`config.mk`:
```
export PLATFORM = ihp-sg13g2
export DESIGN_NAME = change_dispenser_flat
export DESIGN_NICKNAME = d
export VERILOG_FILES = /design/src/rtl/change_dispenser_if.sv /design/src/rtl/change_dispenser.sv /design/src/flat_wrapper.sv
export SDC_FILE = /design/constraint.sdc
export NUM_CORES = 1
export LEC_CHECK = 0
export BUFFER_PORTS_ARGS = -buffer_cell sg13g2_buf_2
export CORE_UTILIZATION = 53
export CTS_CLUSTER_SIZE = 7
export DETAILED_ROUTE_END_ITERATION = 16
export GPL_ROUTABILITY_DRIVEN = 1
export GPL_TIMING_DRIVEN = 0
export PLACE_DENSITY = 0.91
export SLEW_MARGIN = 5
export SYNTH_ARGS = -nofsm -noshare
export SYNTH_HDL_FRONTEND = slang
export SYNTH_SLANG_ARGS = --single-unit
```
`constraint.sdc`:
```
create_clock -name clk -period 1.2 [get_ports clk]
set_input_delay 0.12 -clock clk [delete_from_list [all_inputs] [get_ports clk]]
set_output_delay 0.12 -clock clk [all_outputs]
set_load 0.05 [all_outputs]
```
`src/rtl/change_dispenser_if.sv`:
```
// Change-dispenser bus: request/refill handshake in, coin pulses, completion and inventory out.
interface change_dispenser_if #(
    parameter int INV_W = 6
) ();
    logic             change_valid;
    logic [8:0]       change_amount;
    logic             change_ready;
    logic             refill_valid;
    logic [INV_W-1:0] refill_q;
    logic [INV_W-1:0] refill_d;
    logic [INV_W-1:0] refill_n;
    logic             quarter_out;
    logic             dime_out;
    logic             nickel_out;
    logic             done;
    logic [8:0]       shortfall;
    logic             err;
    logic [INV_W-1:0] inv_q;
    logic [INV_W-1:0] inv_d;
    logic [INV_W-1:0] inv_n;

    modport master (
        output change_valid, change_amount, refill_valid, refill_q, refill_d, refill_n,
        input  change_ready, quarter_out, dime_out, nickel_out, done, shortfall, err,
               inv_q, inv_d, inv_n
    );

    modport slave (
        input  change_valid, change_amount, refill_valid, refill_q, refill_d, refill_n,
        output change_ready, quarter_out, dime_out, nickel_out, done, shortfall, err,
               inv_q, inv_d, inv_n
    );
endinterface

```
`src/rtl/change_dispenser.sv`:
```
// Greedy coin-change dispenser: pays a cent amount in quarters/dimes/nickels from a
// finite inventory, one coin pulse every 3 cycles, and reports any unpaid residue.
module change_dispenser #(
    parameter int INV_W  = 6,
    parameter int INIT_Q = 20,
    parameter int INIT_D = 20,
    parameter int INIT_N = 20
) (
    input  logic                clk,
    input  logic                rst_n,
    change_dispenser_if.slave   bus
);
    typedef enum logic [2:0] {IDLE, SELECT, PULSE, GAP, DONE} state_t;

    // Coin index into the inventory array: 0 = quarter, 1 = dime, 2 = nickel.
    localparam logic [1:0] C_Q = 2'd0;
    localparam logic [1:0] C_D = 2'd1;
    localparam logic [1:0] C_N = 2'd2;

    state_t                      state_q, state_d;
    logic [8:0]                  rem_q, rem_d;
    logic [1:0]                  coin_q, coin_d;
    logic [2:0][INV_W-1:0]       inv_q, inv_d;
    logic                        pick_ok;
    logic [1:0]                  pick;

    function automatic logic [INV_W-1:0] sat_add(input logic [INV_W-1:0] a,
                                                 input logic [INV_W-1:0] b);
        logic [INV_W:0] s;
        s = {1'b0, a} + {1'b0, b};
        return s[INV_W] ? '1 : s[INV_W-1:0];
    endfunction

    function automatic logic [8:0] coin_value(input logic [1:0] c);
        case (c)
            C_Q:     return 9'd25;
            C_D:     return 9'd10;
            default: return 9'd5;
        endcase
    endfunction

    // Largest coin that fits the remaining amount and is still in stock.
    always_comb begin
        pick_ok = 1'b0;
        pick    = C_Q;
        if (rem_q >= 9'd25 && inv_q[C_Q] != '0) begin
            pick_ok = 1'b1;
            pick    = C_Q;
        end else if (rem_q >= 9'd10 && inv_q[C_D] != '0) begin
            pick_ok = 1'b1;
            pick    = C_D;
        end else if (rem_q >= 9'd5 && inv_q[C_N] != '0) begin
            pick_ok = 1'b1;
            pick    = C_N;
        end
    end

    // FSM state register; reset abandons any request in flight.
    always_ff @(posedge clk or negedge rst_n) begin
        if (!rst_n) state_q <= IDLE;
        else        state_q <= state_d;
    end

    // FSM next-state: SELECT ends the request when nothing more can be paid.
    always_comb begin
        state_d = state_q;
        case (state_q)
            IDLE:    if (bus.change_valid) state_d = SELECT;
            SELECT:  state_d = pick_ok ? PULSE : DONE;
            PULSE:   state_d = GAP;
            GAP:     state_d = SELECT;
            DONE:    state_d = IDLE;
            default: state_d = IDLE;
        endcase
    end

    // FSM outputs: Moore decode of state plus the latched coin choice.
    always_comb begin
        bus.change_ready = (state_q == IDLE);
        bus.quarter_out  = (state_q == PULSE) && (coin_q == C_Q);
        bus.dime_out     = (state_q == PULSE) && (coin_q == C_D);
        bus.nickel_out   = (state_q == PULSE) && (coin_q == C_N);
        bus.done         = (state_q == DONE);
        bus.shortfall    = (state_q == DONE) ? rem_q : 9'd0;
        bus.err          = (state_q == DONE) && (rem_q != 9'd0);
        bus.inv_q        = inv_q[C_Q];
        bus.inv_d        = inv_q[C_D];
        bus.inv_n        = inv_q[C_N];
    end

    // Datapath next-state: latch amount and refill in IDLE, pay one coin per PULSE.
    // Refill lands at the handshake edge, so the first SELECT already sees it.
    always_comb begin
        rem_d  = rem_q;
        coin_d = coin_q;
        inv_d  = inv_q;
        case (state_q)
            IDLE: begin
                if (bus.change_valid) rem_d = bus.change_amount;
                if (bus.refill_valid) begin
                    inv_d[C_Q] = sat_add(inv_q[C_Q], bus.refill_q);
                    inv_d[C_D] = sat_add(inv_q[C_D], bus.refill_d);
                    inv_d[C_N] = sat_add(inv_q[C_N], bus.refill_n);
                end
            end
            SELECT: if (pick_ok) coin_d = pick;
            PULSE: begin
                // Selection guarantees coin <= remaining and stock > 0.
                rem_d = rem_q - coin_value(coin_q);
                case (coin_q)
                    C_Q:     inv_d[C_Q] = inv_q[C_Q] - 1'b1;
                    C_D:     inv_d[C_D] = inv_q[C_D] - 1'b1;
                    default: inv_d[C_N] = inv_q[C_N] - 1'b1;
                endcase
            end
            default: ;
        endcase
    end

    // Datapath registers; inventory returns to its initial stock on reset.
    always_ff @(posedge clk or negedge rst_n) begin
        if (!rst_n) begin
            rem_q      <= 9'd0;
            coin_q     <= C_Q;
            inv_q[C_Q] <= INV_W'(INIT_Q);
            inv_q[C_D] <= INV_W'(INIT_D);
            inv_q[C_N] <= INV_W'(INIT_N);
        end else begin
            rem_q  <= rem_d;
            coin_q <= coin_d;
            inv_q  <= inv_d;
        end
    end
endmodule
```
`src/flat_wrapper.sv`:
```
// flat-port wrapper written by rule: the top's interface ports become plain ports
module change_dispenser_flat 
#(
    parameter int INV_W  = 6,
    parameter int INIT_Q = 20,
    parameter int INIT_D = 20,
    parameter int INIT_N = 20
)
  (clk, rst_n, bus_change_valid, bus_change_amount, bus_refill_valid, bus_refill_q, bus_refill_d, bus_refill_n, bus_change_ready, bus_quarter_out, bus_dime_out, bus_nickel_out, bus_done, bus_shortfall, bus_err, bus_inv_q, bus_inv_d, bus_inv_n);
  change_dispenser_if #(.INV_W(INV_W)) bus_i ();
  input  logic clk;
  input  logic rst_n;
  input wire logic [$bits(bus_i.change_valid)-1:0] bus_change_valid;
  input wire logic [$bits(bus_i.change_amount)-1:0] bus_change_amount;
  input wire logic [$bits(bus_i.refill_valid)-1:0] bus_refill_valid;
  input wire logic [$bits(bus_i.refill_q)-1:0] bus_refill_q;
  input wire logic [$bits(bus_i.refill_d)-1:0] bus_refill_d;
  input wire logic [$bits(bus_i.refill_n)-1:0] bus_refill_n;
  output wire logic [$bits(bus_i.change_ready)-1:0] bus_change_ready;
  output wire logic [$bits(bus_i.quarter_out)-1:0] bus_quarter_out;
  output wire logic [$bits(bus_i.dime_out)-1:0] bus_dime_out;
  output wire logic [$bits(bus_i.nickel_out)-1:0] bus_nickel_out;
  output wire logic [$bits(bus_i.done)-1:0] bus_done;
  output wire logic [$bits(bus_i.shortfall)-1:0] bus_shortfall;
  output wire logic [$bits(bus_i.err)-1:0] bus_err;
  output wire logic [$bits(bus_i.inv_q)-1:0] bus_inv_q;
  output wire logic [$bits(bus_i.inv_d)-1:0] bus_inv_d;
  output wire logic [$bits(bus_i.inv_n)-1:0] bus_inv_n;
  assign bus_i.change_valid = bus_change_valid;
  assign bus_i.change_amount = bus_change_amount;
  assign bus_i.refill_valid = bus_refill_valid;
  assign bus_i.refill_q = bus_refill_q;
  assign bus_i.refill_d = bus_refill_d;
  assign bus_i.refill_n = bus_refill_n;
  assign bus_change_ready = bus_i.change_ready;
  assign bus_quarter_out = bus_i.quarter_out;
  assign bus_dime_out = bus_i.dime_out;
  assign bus_nickel_out = bus_i.nickel_out;
  assign bus_done = bus_i.done;
  assign bus_shortfall = bus_i.shortfall;
  assign bus_err = bus_i.err;
  assign bus_inv_q = bus_i.inv_q;
  assign bus_inv_d = bus_i.inv_d;
  assign bus_inv_n = bus_i.inv_n;
  change_dispenser #(.INV_W(INV_W), .INIT_Q(INIT_Q), .INIT_D(INIT_D), .INIT_N(INIT_N)) u_core (.clk(clk), .rst_n(rst_n), .bus(bus_i));
endmodule
```
==> results of run 1 <==
[power breakdown]
part	internal (mW)	total, mW	switching (mW)
sequential	2.09	2.45	0.357
clock	0.321	0.637	0.316
combinational	2.41	5.73	3.32
total	4.82	8.81	3.99
[sequential cells by signal, indices dropped and copies added, names as in the netlist]
register	count
u_core.bus.inv_d	6
u_core.bus.inv_n	6
u_core.bus.inv_q	6
u_core.coin_q	2
u_core.rem_q	9
u_core.state_q	3
[cell usage after synthesis (10+ instances only)]
cell	n	share of area, %
and2_1	11	1.8
a22oi_1	23	4.5
dfrbpq_1	32	28
xnor2_1	13	3.4
a21oi_1	34	5.5
o21ai_1	51	8.3
a221oi_1	10	2.6
nand2b_1	17	2.8
nor2_1	39	5.1
a21o_1	12	2.7
buf_1	22	2.9
nand3_1	22	3.6
nand2_1	44	5.7
inv_1	33	3.2
nor3_1	26	4.2
[how the worst max path moves through the flow]
stage | startpoint | end | slack (ps) | cells past startpoint
final | u_core.state_q[0] | u_core.bus.inv_q[4] | -290 | 10
after global routing | u_core.state_q[0] | u_core.bus.inv_q[0] | -360 | 10
after CTS | u_core.bus.inv_q[0] | u_core.bus.inv_q[0] | -140 | 8
after detailed placement | u_core.state_q[1] | u_core.rem_q[1] | -640 | 11
after global placement | u_core.coin_q[1] | u_core.bus.inv_n[4] | -220 | 8
after floorplan | u_core.bus.inv_n[0] | u_core.bus.inv_n[4] | -100 | 8
[routing by layer]
metal	up-vias	track usage [%]
Metal5	-	0
Metal4	44	2.85
Metal3	541	15.9
Metal2	2138	33.0
Metal1	1972	-
[worst register-to-register path: cells and delay by family (launching register included)]
family | cells | stage delay, ps
DFF | 1 | 210
buffers and inverters | 4 | 390
AOI/OAI and AO/OA | 3 | 360
and+or+nand+nor | 3 | 380
[stage by stage]
| step | TNS (ps) | total power [mW] |
|---|---|---|
| 2_1_floorplan | -799 | 5.28 |
| 3_3_place_gp | -3020 | 6.04 |
| 3_5_place_dp | -13220 | 6.34 |
| 4_1_cts | -1290 | 7.77 |
| 5_1_grt | -6900 | 9.18 |
| 6_report | -4730 | 8.81 |
[final cells by class]
class	count	area [um^2]
buffer	20	323
clock buffer	14	167
fill	362	1970
inverter	33	207
multi-input combinational	353	3750
sequential	32	1600
timing repair buffer	185	2030
[timing repair]
item,4_1_cts,5_1_grt
resized for setup,96,89
hold buffers,0,0
setup endpoints to repair,46,45
setup buffers,63,54
pin swaps,45,62
[kinds of logic after synthesis]
logic type	share of synthesized area (%)
AOI/OAI and AO/OA	23.8
xor gates and xnor gates	3.63
muxes	1.30
buffers and inverters	10.7
DFF	28.0
and+or+nand+nor	32.5
==> impl_metrics.env, run 1 <==
export IMPL_crit_family="buffers and inverters"
export IMPL_cp_arrival_ps=1590
export IMPL_regToRegSetupSlack_ps=-290
export IMPL_area_growth_pct=44.4
export IMPL_routed_wirelength_mm=21.3
export IMPL_yosys_warnings=1
export IMPL_violations="negative setup slack"
export IMPL_dp_slack_ps=-637
export IMPL_slowest_delay_ps=220
export IMPL_critical_path_slowest_cell="a221oi_1"
export IMPL_min_path_cells=3
export IMPL_fin_util_pct=80.4
export IMPL_syn_area_um2=5590
export IMPL_setup_viol=39
export IMPL_drv_slew=0
export IMPL_worstSetupPathType="reg -> reg"
export IMPL_grt_overflow_total=0
export IMPL_netlist_instances=456
export IMPL_status="complete, but fails checks"
export IMPL_fanout_violations=0
export IMPL_vias=4695
export IMPL_worst_slack_ps=-289
export IMPL_cts_sinks=32
export IMPL_die_height_um=138
export IMPL_metal2_length_mm=8.82
export IMPL_drt_iter0_drc=586
export IMPL_root_buffer="buf_4"
export IMPL_hold_viol=0
export IMPL_coreArea_um2=10000
export IMPL_tap_cell_count=0
export IMPL_powerDensity_nw_per_um2=1090
export IMPL_drive_above_1_share_pct=34.1
export IMPL_layout_commonest_cell="buf_1"
export IMPL_crit_path_start_kind="flop"
export IMPL_crit_path_cell_trace="or2_1, buf_2, nor4_2, nor2_1, a221oi_1, buf_1, buf_2, a21oi_2, buf_1, o21ai_1"
export IMPL_synth_seq_cells=32
export IMPL_syn_num_nets=487
export IMPL_synth_cell_type_count=35
export IMPL_start_util_pct=55.7
export IMPL_drv_cap=0
export IMPL_stdcell_area_um2=8080
export IMPL_relSlewSlack_pct=87.8
export IMPL_worstHoldEndpoint="u_core.rem_q[5]"
export IMPL_fin_hold_ws_ps=86.7
export IMPL_cp_max_fo=4
export IMPL_cts_tree="built"
export IMPL_htreeDepth=3
export IMPL_grt_pass1_vias=4034
export IMPL_hold_path_class="in -> reg"
export IMPL_dr_max_layer_used="Metal5"
export IMPL_antenna_left=0
export IMPL_skew_ps=15.9
export IMPL_drtPass1Iterations=5
export IMPL_synth_ff_type="dfrbpq_1"
export IMPL_place_inst=539
export IMPL_min_delay_start="bus_change_amount[5]"
export IMPL_finalNetCount=665
export IMPL_dr_wl_metal4_mm=4.47
export IMPL_p_leak_nw=207
export IMPL_crit_buf_inv=4
export IMPL_synth_seq_area_share_pct=28.0
export IMPL_diodes=0
export IMPL_rsz0062_at_grt="true"
export IMPL_dr_wl_metal3_mm=7.81
export IMPL_endpoint_kind="flop"
export IMPL_num_rows=26
export IMPL_clkTransAtPathRegs_ps=50
export IMPL_cts_made_buffers=9
export IMPL_die_w_um=138
export IMPL_antenna_found_initial=0
export IMPL_reg2reg_depth=10
export IMPL_grt_max_degree=9
export IMPL_globalplace_congestion=0.511
export IMPL_finalCritPeriodShare_pct=124
export IMPL_final_cells=637
export IMPL_clockBufferDepth=2
export IMPL_vdd_ir_drop_max_v=0.0103
export IMPL_fin_crit_ps=1490
export IMPL_r2r_end="u_core.bus.inv_q[4]"
export IMPL_vias_per_cell=7.37
export IMPL_worstPathRequired_ps=1300
export IMPL_syn_area_per_cell_um2=12.3
export IMPL_tightestPinTransition_ps=305
export IMPL_die_area_um2=19000
export IMPL_io_buffer_count=62
export IMPL_wl_per_cell_um=33.4
export IMPL_timing_fmax_mhz=671
export IMPL_drc=0
export IMPL_ios=64
export IMPL_grt_pass1_wl_mm=26.9
export IMPL_r2r_start="u_core.state_q[0]"
export IMPL_dpl_hpwl_mm=11.0
export IMPL_placed_cell_area_um2=6460
export IMPL_mostFrequentLayoutCells="buf_1 (99), buf_2 (67), o21ai_1 (51)"
export IMPL_gr_usage_all_layers_pct=12.3
export IMPL_clk_latency_ps=240
Power figures use the tool's default switching activity.
==> run 2, diff against run 1 <==
==> constraint.sdc (replaced) <==
create_clock -name clk -period 1.2 [get_ports clk]
set_input_delay 0 -clock clk [delete_from_list [all_inputs] [get_ports clk]]
set_output_delay 0 -clock clk [all_outputs]
set_load 0.05 [all_outputs]
==> run 2 against run 1 <==
  * The run still ends with negative setup slack unresolved
  * Power grew 6.1%
  * Combinational power grew 8.6%
  * Via count grew 6.7%
  * Clock skew shrank 3.6 ps
  * Sequential power grew 2%
  * Wire length grew 5.6%
  * Critical endpoint is now u_core.bus.inv_q[0]
  * Design area grew 5.1%
  * Worst setup slack lost 2.2 ps
==> impl_metrics.env, run 2 (synthesis results as in run 1) <==
export IMPL_pwr_share_comb_pct=66.5
export IMPL_largest_reg_flops=9
export IMPL_gr_usage_all_layers_pct=12.7
export IMPL_status="complete, but fails checks"
export IMPL_finalNetCount=694
export IMPL_grt_pass1_wl_mm=27.5
export IMPL_metal3_usage_pct=16.1
export IMPL_die_area_um2=19000
export IMPL_use_metal2_pct=34.4
export IMPL_finalCritPeriodShare_pct=124
export IMPL_drive_above_1_share_pct=34.7
export IMPL_drtPass1Iterations=5
export IMPL_hold_viol=0
export IMPL_drt_iter0_drc=663
export IMPL_vdd_ir_drop_max_v=0.0135
export IMPL_die_w_um=138
export IMPL_clkTransAtPathRegs_ps=40
export IMPL_timing_fmax_mhz=670
export IMPL_powerDensity_nw_per_um2=1100
export IMPL_fin_hold_ws_ps=14.0
export IMPL_mostFrequentLayoutCells="buf_1 (115), buf_2 (75), o21ai_1 (51)"
export IMPL_dr_wl_metal4_mm=4.61
export IMPL_cts_sinks=32
export IMPL_rsz0062_at_grt="true"
export IMPL_root_buffer="buf_4"
export IMPL_grt_max_degree=9
export IMPL_internal_power_mw=5.15
export IMPL_vias_per_cell=7.52
export IMPL_clockBufferDepth=2
export IMPL_nFillCells=309
export IMPL_metal2_length_mm=9.52
export IMPL_regArea_um2=1600
export IMPL_fanout_violations=0
export IMPL_clk_latency_ps=250
export IMPL_final_cells=666
export IMPL_antenna_found_initial=0
export IMPL_dp_slack_ps=-656
export IMPL_multi_input_comb_area_um2=3780
export IMPL_cp_arrival_ps=1600
export IMPL_setup_tns_ps=-5000
export IMPL_place_inst=539
export IMPL_worst_slack_ps=-292
export IMPL_cts_made_buffers=9
export IMPL_dpl_hpwl_mm=10.6
export IMPL_hold_path_class="in -> reg"
export IMPL_cp_max_fo=5
export IMPL_globalplace_congestion=0.516
export IMPL_drv_cap=0
export IMPL_htreeDepth=3
export IMPL_p_sw_mw=4.20
export IMPL_endpoint_kind="flop"
export IMPL_antenna_left=0
export IMPL_drv_slew=0
export IMPL_diodes=0
export IMPL_coreArea_um2=10000
export IMPL_setup_viol=41
export IMPL_pwr_share_clk_pct=6.9
export IMPL_io_buffer_count=62
export IMPL_grt_pass1_vias=4026
export IMPL_layout_commonest_cell="buf_1"
export IMPL_area_growth_pct=51.8
export IMPL_p_leak_nw=195
export IMPL_regMostFlops="u_core.rem_q"
export IMPL_skew_ps=12.3
export IMPL_vias=5010
export IMPL_relSlewSlack_pct=88.1
export IMPL_worstSetupPathType="reg -> reg"
export IMPL_top_usage_layer="Metal2"
export IMPL_worstPathRequired_ps=1310
export IMPL_fin_util_pct=84.5
export IMPL_ios=64
export IMPL_drc=0
export IMPL_fin_crit_ps=1490
export IMPL_cts_tree="built"
export IMPL_crit_path_start_kind="flop"
export IMPL_grt_overflow_total=0
export IMPL_dr_wl_metal3_mm=8.15
export IMPL_tightestPinTransition_ps=299
export IMPL_start_util_pct=55.7
export IMPL_num_rows=26
export IMPL_seq_power_share_pct=26.7
export IMPL_violations="negative setup slack"
export IMPL_p_sw_share_pct=44.9
export IMPL_routed_wirelength_mm=22.5
export IMPL_die_height_um=138
export IMPL_metal4_usage_pct=3.10
export IMPL_tap_cell_count=0
export IMPL_wl_per_cell_um=33.8
[run 2: power by group through the flow]
stage / logic (mW) / registers (mW) / clock network (mW)
after floorplan: 2.79 / 2.44 / 0
after global placement: 3.77 / 2.22 / 0
after detailed placement: 4.03 / 2.24 / 0
after CTS: 4.86 / 2.31 / 0.604
after global routing: 6.48 / 2.52 / 0.697
final: 6.22 / 2.49 / 0.642
[run 2: layout make-up]
type / instances / area share (%)
buffer: 18 / 3.55
clock buffer: 14 / 1.97
inverter: 33 / 2.39
multi-input combinational: 353 / 44.5
sequential: 32 / 18.9
timing repair buffer: 216 / 28.7
[run 2: repair_timing]
action / in CTS / in global routing
setup buffers: 63 / 76
pin swaps: 49 / 65
endpoints found under the setup margin: 45 / 44
gates resized for setup: 108 / 96
hold buffers: 6 / 0
hold endpoints to repair: 6 / 0
[run 2: through the flow]
step	power [mW]	area (um^2)
2_1_floorplan	5.23	5700
3_3_place_gp	5.99	6260
3_5_place_dp	6.27	6410
4_1_cts	7.77	7580
5_1_grt	9.70	8490
6_report	9.35	8490
[run 2: worst max-delay path, cell delays in order (launching register included)]
cell,delay [ps]
dfrbpq_2,200
buf_8,80
or2_2,180
nor4_2,140
nor2_1,90
a221oi_1,210
a22oi_1,130
buf_2,140
o21ai_1,120
o21ai_1,80
[run 2: path summary, 6_finish.rpt]
check	start	slack, ps	cells after the start	end
worst max register to register	u_core.bus.inv_q[0]	-290	9	u_core.bus.inv_q[0]
min in group asynchronous	rst_n	80	2	u_core.rem_q[2]
worst min-delay path	bus_refill_d[0]	10	3	u_core.bus.inv_d[0]
worst max-delay path	u_core.bus.inv_q[0]	-290	9	u_core.bus.inv_q[0]
max in group asynchronous	rst_n	420	4	u_core.coin_q[1]
worst min register to register	u_core.state_q[2]	390	2	u_core.state_q[0]
[run 2: per-layer routing]
metal	vias up	part of all wire (%)
Metal1	2035	-
Metal2	2285	42
Metal3	654	36
Metal4	36	20
Metal5	-	0.93
==> run 3, diff against run 2 <==
==> constraint.sdc (replaced) <==
create_clock -name clk -period 1.3 [get_ports clk]
set_input_delay 0 -clock clk [delete_from_list [all_inputs] [get_ports clk]]
set_output_delay 0 -clock clk [all_outputs]
set_load 0.05 [all_outputs]
==> run 3 against run 2 <==
  * The flow still finishes with violations (negative setup slack)
  * Critical path type unchanged
  * Utilization is 7.3 points lower
  * Wire length is 11% lower
  * Die area stayed put
  * Sequential power is 11% lower
  * Via count is 7.0% lower
  * Final cell count is 4.8% lower
  * Power is 17% lower
  * Global-route usage is 1.1 points lower
  * Register-to-register slack better by 60 ps
  * Clock power is 5.3% lower
==> impl_metrics.env, run 3 (synthesis results as in run 1) <==
export IMPL_vdd_ir_drop_max_v=0.0101
export IMPL_placed_cell_area_um2=6360
export IMPL_clkTransAtPathRegs_ps=50
export IMPL_crit_top_cell="a22oi_1"
export IMPL_gr_usage_all_layers_pct=11.6
export IMPL_crit_path_start_kind="flop"
export IMPL_stdcell_area_um2=7760
export IMPL_fanout_violations=0
export IMPL_start_util_pct=55.7
export IMPL_rsz0062_at_grt="true"
export IMPL_setup_viol=25
export IMPL_antenna_left=0
export IMPL_worstPathRequired_ps=1400
export IMPL_violations="negative setup slack"
export IMPL_die_height_um=138
export IMPL_cts_tree="built"
export IMPL_mostFrequentLayoutCells="buf_1 (95), buf_2 (71), o21ai_1 (51)"
export IMPL_globalplace_congestion=0.483
export IMPL_cp_arrival_ps=1630
export IMPL_layout_commonest_cell="buf_1"
export IMPL_num_rows=26
export IMPL_grt_max_degree=9
export IMPL_fin_util_pct=77.2
export IMPL_vias=4657
export IMPL_drc=0
export IMPL_grt_pass1_wl_mm=25.5
export IMPL_vias_per_cell=7.35
export IMPL_largest_reg_flops=9
export IMPL_dpl_hpwl_mm=10.9
export IMPL_clk_latency_ps=230
export IMPL_cts_sinks=32
export IMPL_drt_iter0_drc=733
export IMPL_grt_overflow_total=0
export IMPL_htreeDepth=3
export IMPL_hold_viol=0
export IMPL_worstSetupPathType="reg -> reg"
export IMPL_relSlewSlack_pct=86.6
export IMPL_timing_fmax_mhz=653
export IMPL_crit_end="u_core.bus.inv_q[3]"
export IMPL_crit_path_cell_trace="buf_8, a22oi_1, nand2_2, a21o_1, a221oi_1, a22oi_1, a21oi_1, o21ai_1"
export IMPL_fin_crit_ps=1530
export IMPL_cp_startpoint="u_core.bus.inv_q[0]"
export IMPL_finalNetCount=660
export IMPL_tightestPinTransition_ps=336
export IMPL_root_buffer="buf_4"
export IMPL_p_leak_nw=219
export IMPL_drtPass1Iterations=5
export IMPL_antenna_found_initial=0
export IMPL_skew_ps=11.7
export IMPL_die_area_um2=19000
export IMPL_die_w_um=138
export IMPL_endpoint_kind="flop"
export IMPL_r2r_end="u_core.bus.inv_q[3]"
export IMPL_drv_cap=0
export IMPL_routed_wirelength_mm=20.0
export IMPL_powerDensity_nw_per_um2=1000
export IMPL_final_cells=634
export IMPL_place_inst=539
export IMPL_drv_slew=0
export IMPL_regToRegSetupSlack_ps=-230
export IMPL_clockBufferDepth=2
export IMPL_r2r_start="u_core.bus.inv_q[0]"
export IMPL_io_buffer_count=62
export IMPL_area_growth_pct=38.7
export IMPL_hold_path_class="in -> reg"
export IMPL_worst_slack_ps=-232
export IMPL_setup_tns_ps=-2200
export IMPL_grt_pass1_vias=3860
export IMPL_ios=64
export IMPL_cts_made_buffers=9
export IMPL_slowest_delay_ps=230
export IMPL_reg2reg_depth=8
export IMPL_critical_path_slowest_cell="a22oi_1"
export IMPL_finalCritPeriodShare_pct=118
export IMPL_coreArea_um2=10000
export IMPL_cp_max_fo=4
export IMPL_regMostFlops="u_core.rem_q"
export IMPL_diodes=0
export IMPL_status="complete, but fails checks"
export IMPL_tap_cell_count=0
export IMPL_drive_above_1_share_pct=29.2
export IMPL_wl_per_cell_um=31.5
run 3: metal layers:
layer / vias up / GRT usage [%] / routed length [um]
Metal5: - / 0 / 103
Metal4: 17 / 2.02 / 4080
Metal3: 583 / 15.2 / 7070
Metal2: 2097 / 31.6 / 8740
Metal1: 1960 / - / -
run 3: metrics by stage:
stage	power, mW	hold WS, ps	worst slack [ps]
floorplan	4.79	97.0	-21.4
finish	7.78	37.2	-232
detailed placement	5.76	197	-500
CTS	6.76	4.04	-35.6
global placement	5.48	191	-143
global route	8.14	21.0	-388
run 3: cell type report:
type                       instances  area (um^2)
sequential                        32         1590
fill                             386         2290
timing repair buffer             176         1810
buffer                            24          323
inverter                          33          192
multi-input combinational        353         3650
clock buffer                      16          181
run 3: report_power, final:
group          internal [mW]  switching (mW)
Clock                  0.314           0.294
Combinational           2.05            2.91
Sequential              1.91           0.296
run 3: worst min path at each step:
stage	from	to	slack [ps]	depth (start not counted)
CTS	bus_change_amount[1]	u_core.rem_q[1]	4	3
finish	bus_change_amount[7]	u_core.rem_q[7]	40	3
global route	bus_change_amount[7]	u_core.rem_q[7]	20	3
detailed placement	bus_change_amount[4]	u_core.rem_q[4]	200	3
floorplan	rst_n	u_core.bus.inv_d[2]	100	0
global placement	bus_change_amount[4]	u_core.rem_q[4]	190	3
run 3: what timing repair did:
item / 4_1_cts / 5_1_grt
resized for setup: 62 / 70
endpoints found under the hold margin: 6 / 2
setup buffers: 39 / 55
hold buffers: 6 / 2
pin swaps: 35 / 44
setup endpoints to repair: 44 / 44
run 3: worst max-delay path, delay by kind of cell, from the launching register on:
kind	cells	cell delay, ps
DFF	1	190
and+or+nand+nor	1	120
buffers and inverters	1	80
AOI/OAI and AO/OA	6	1010
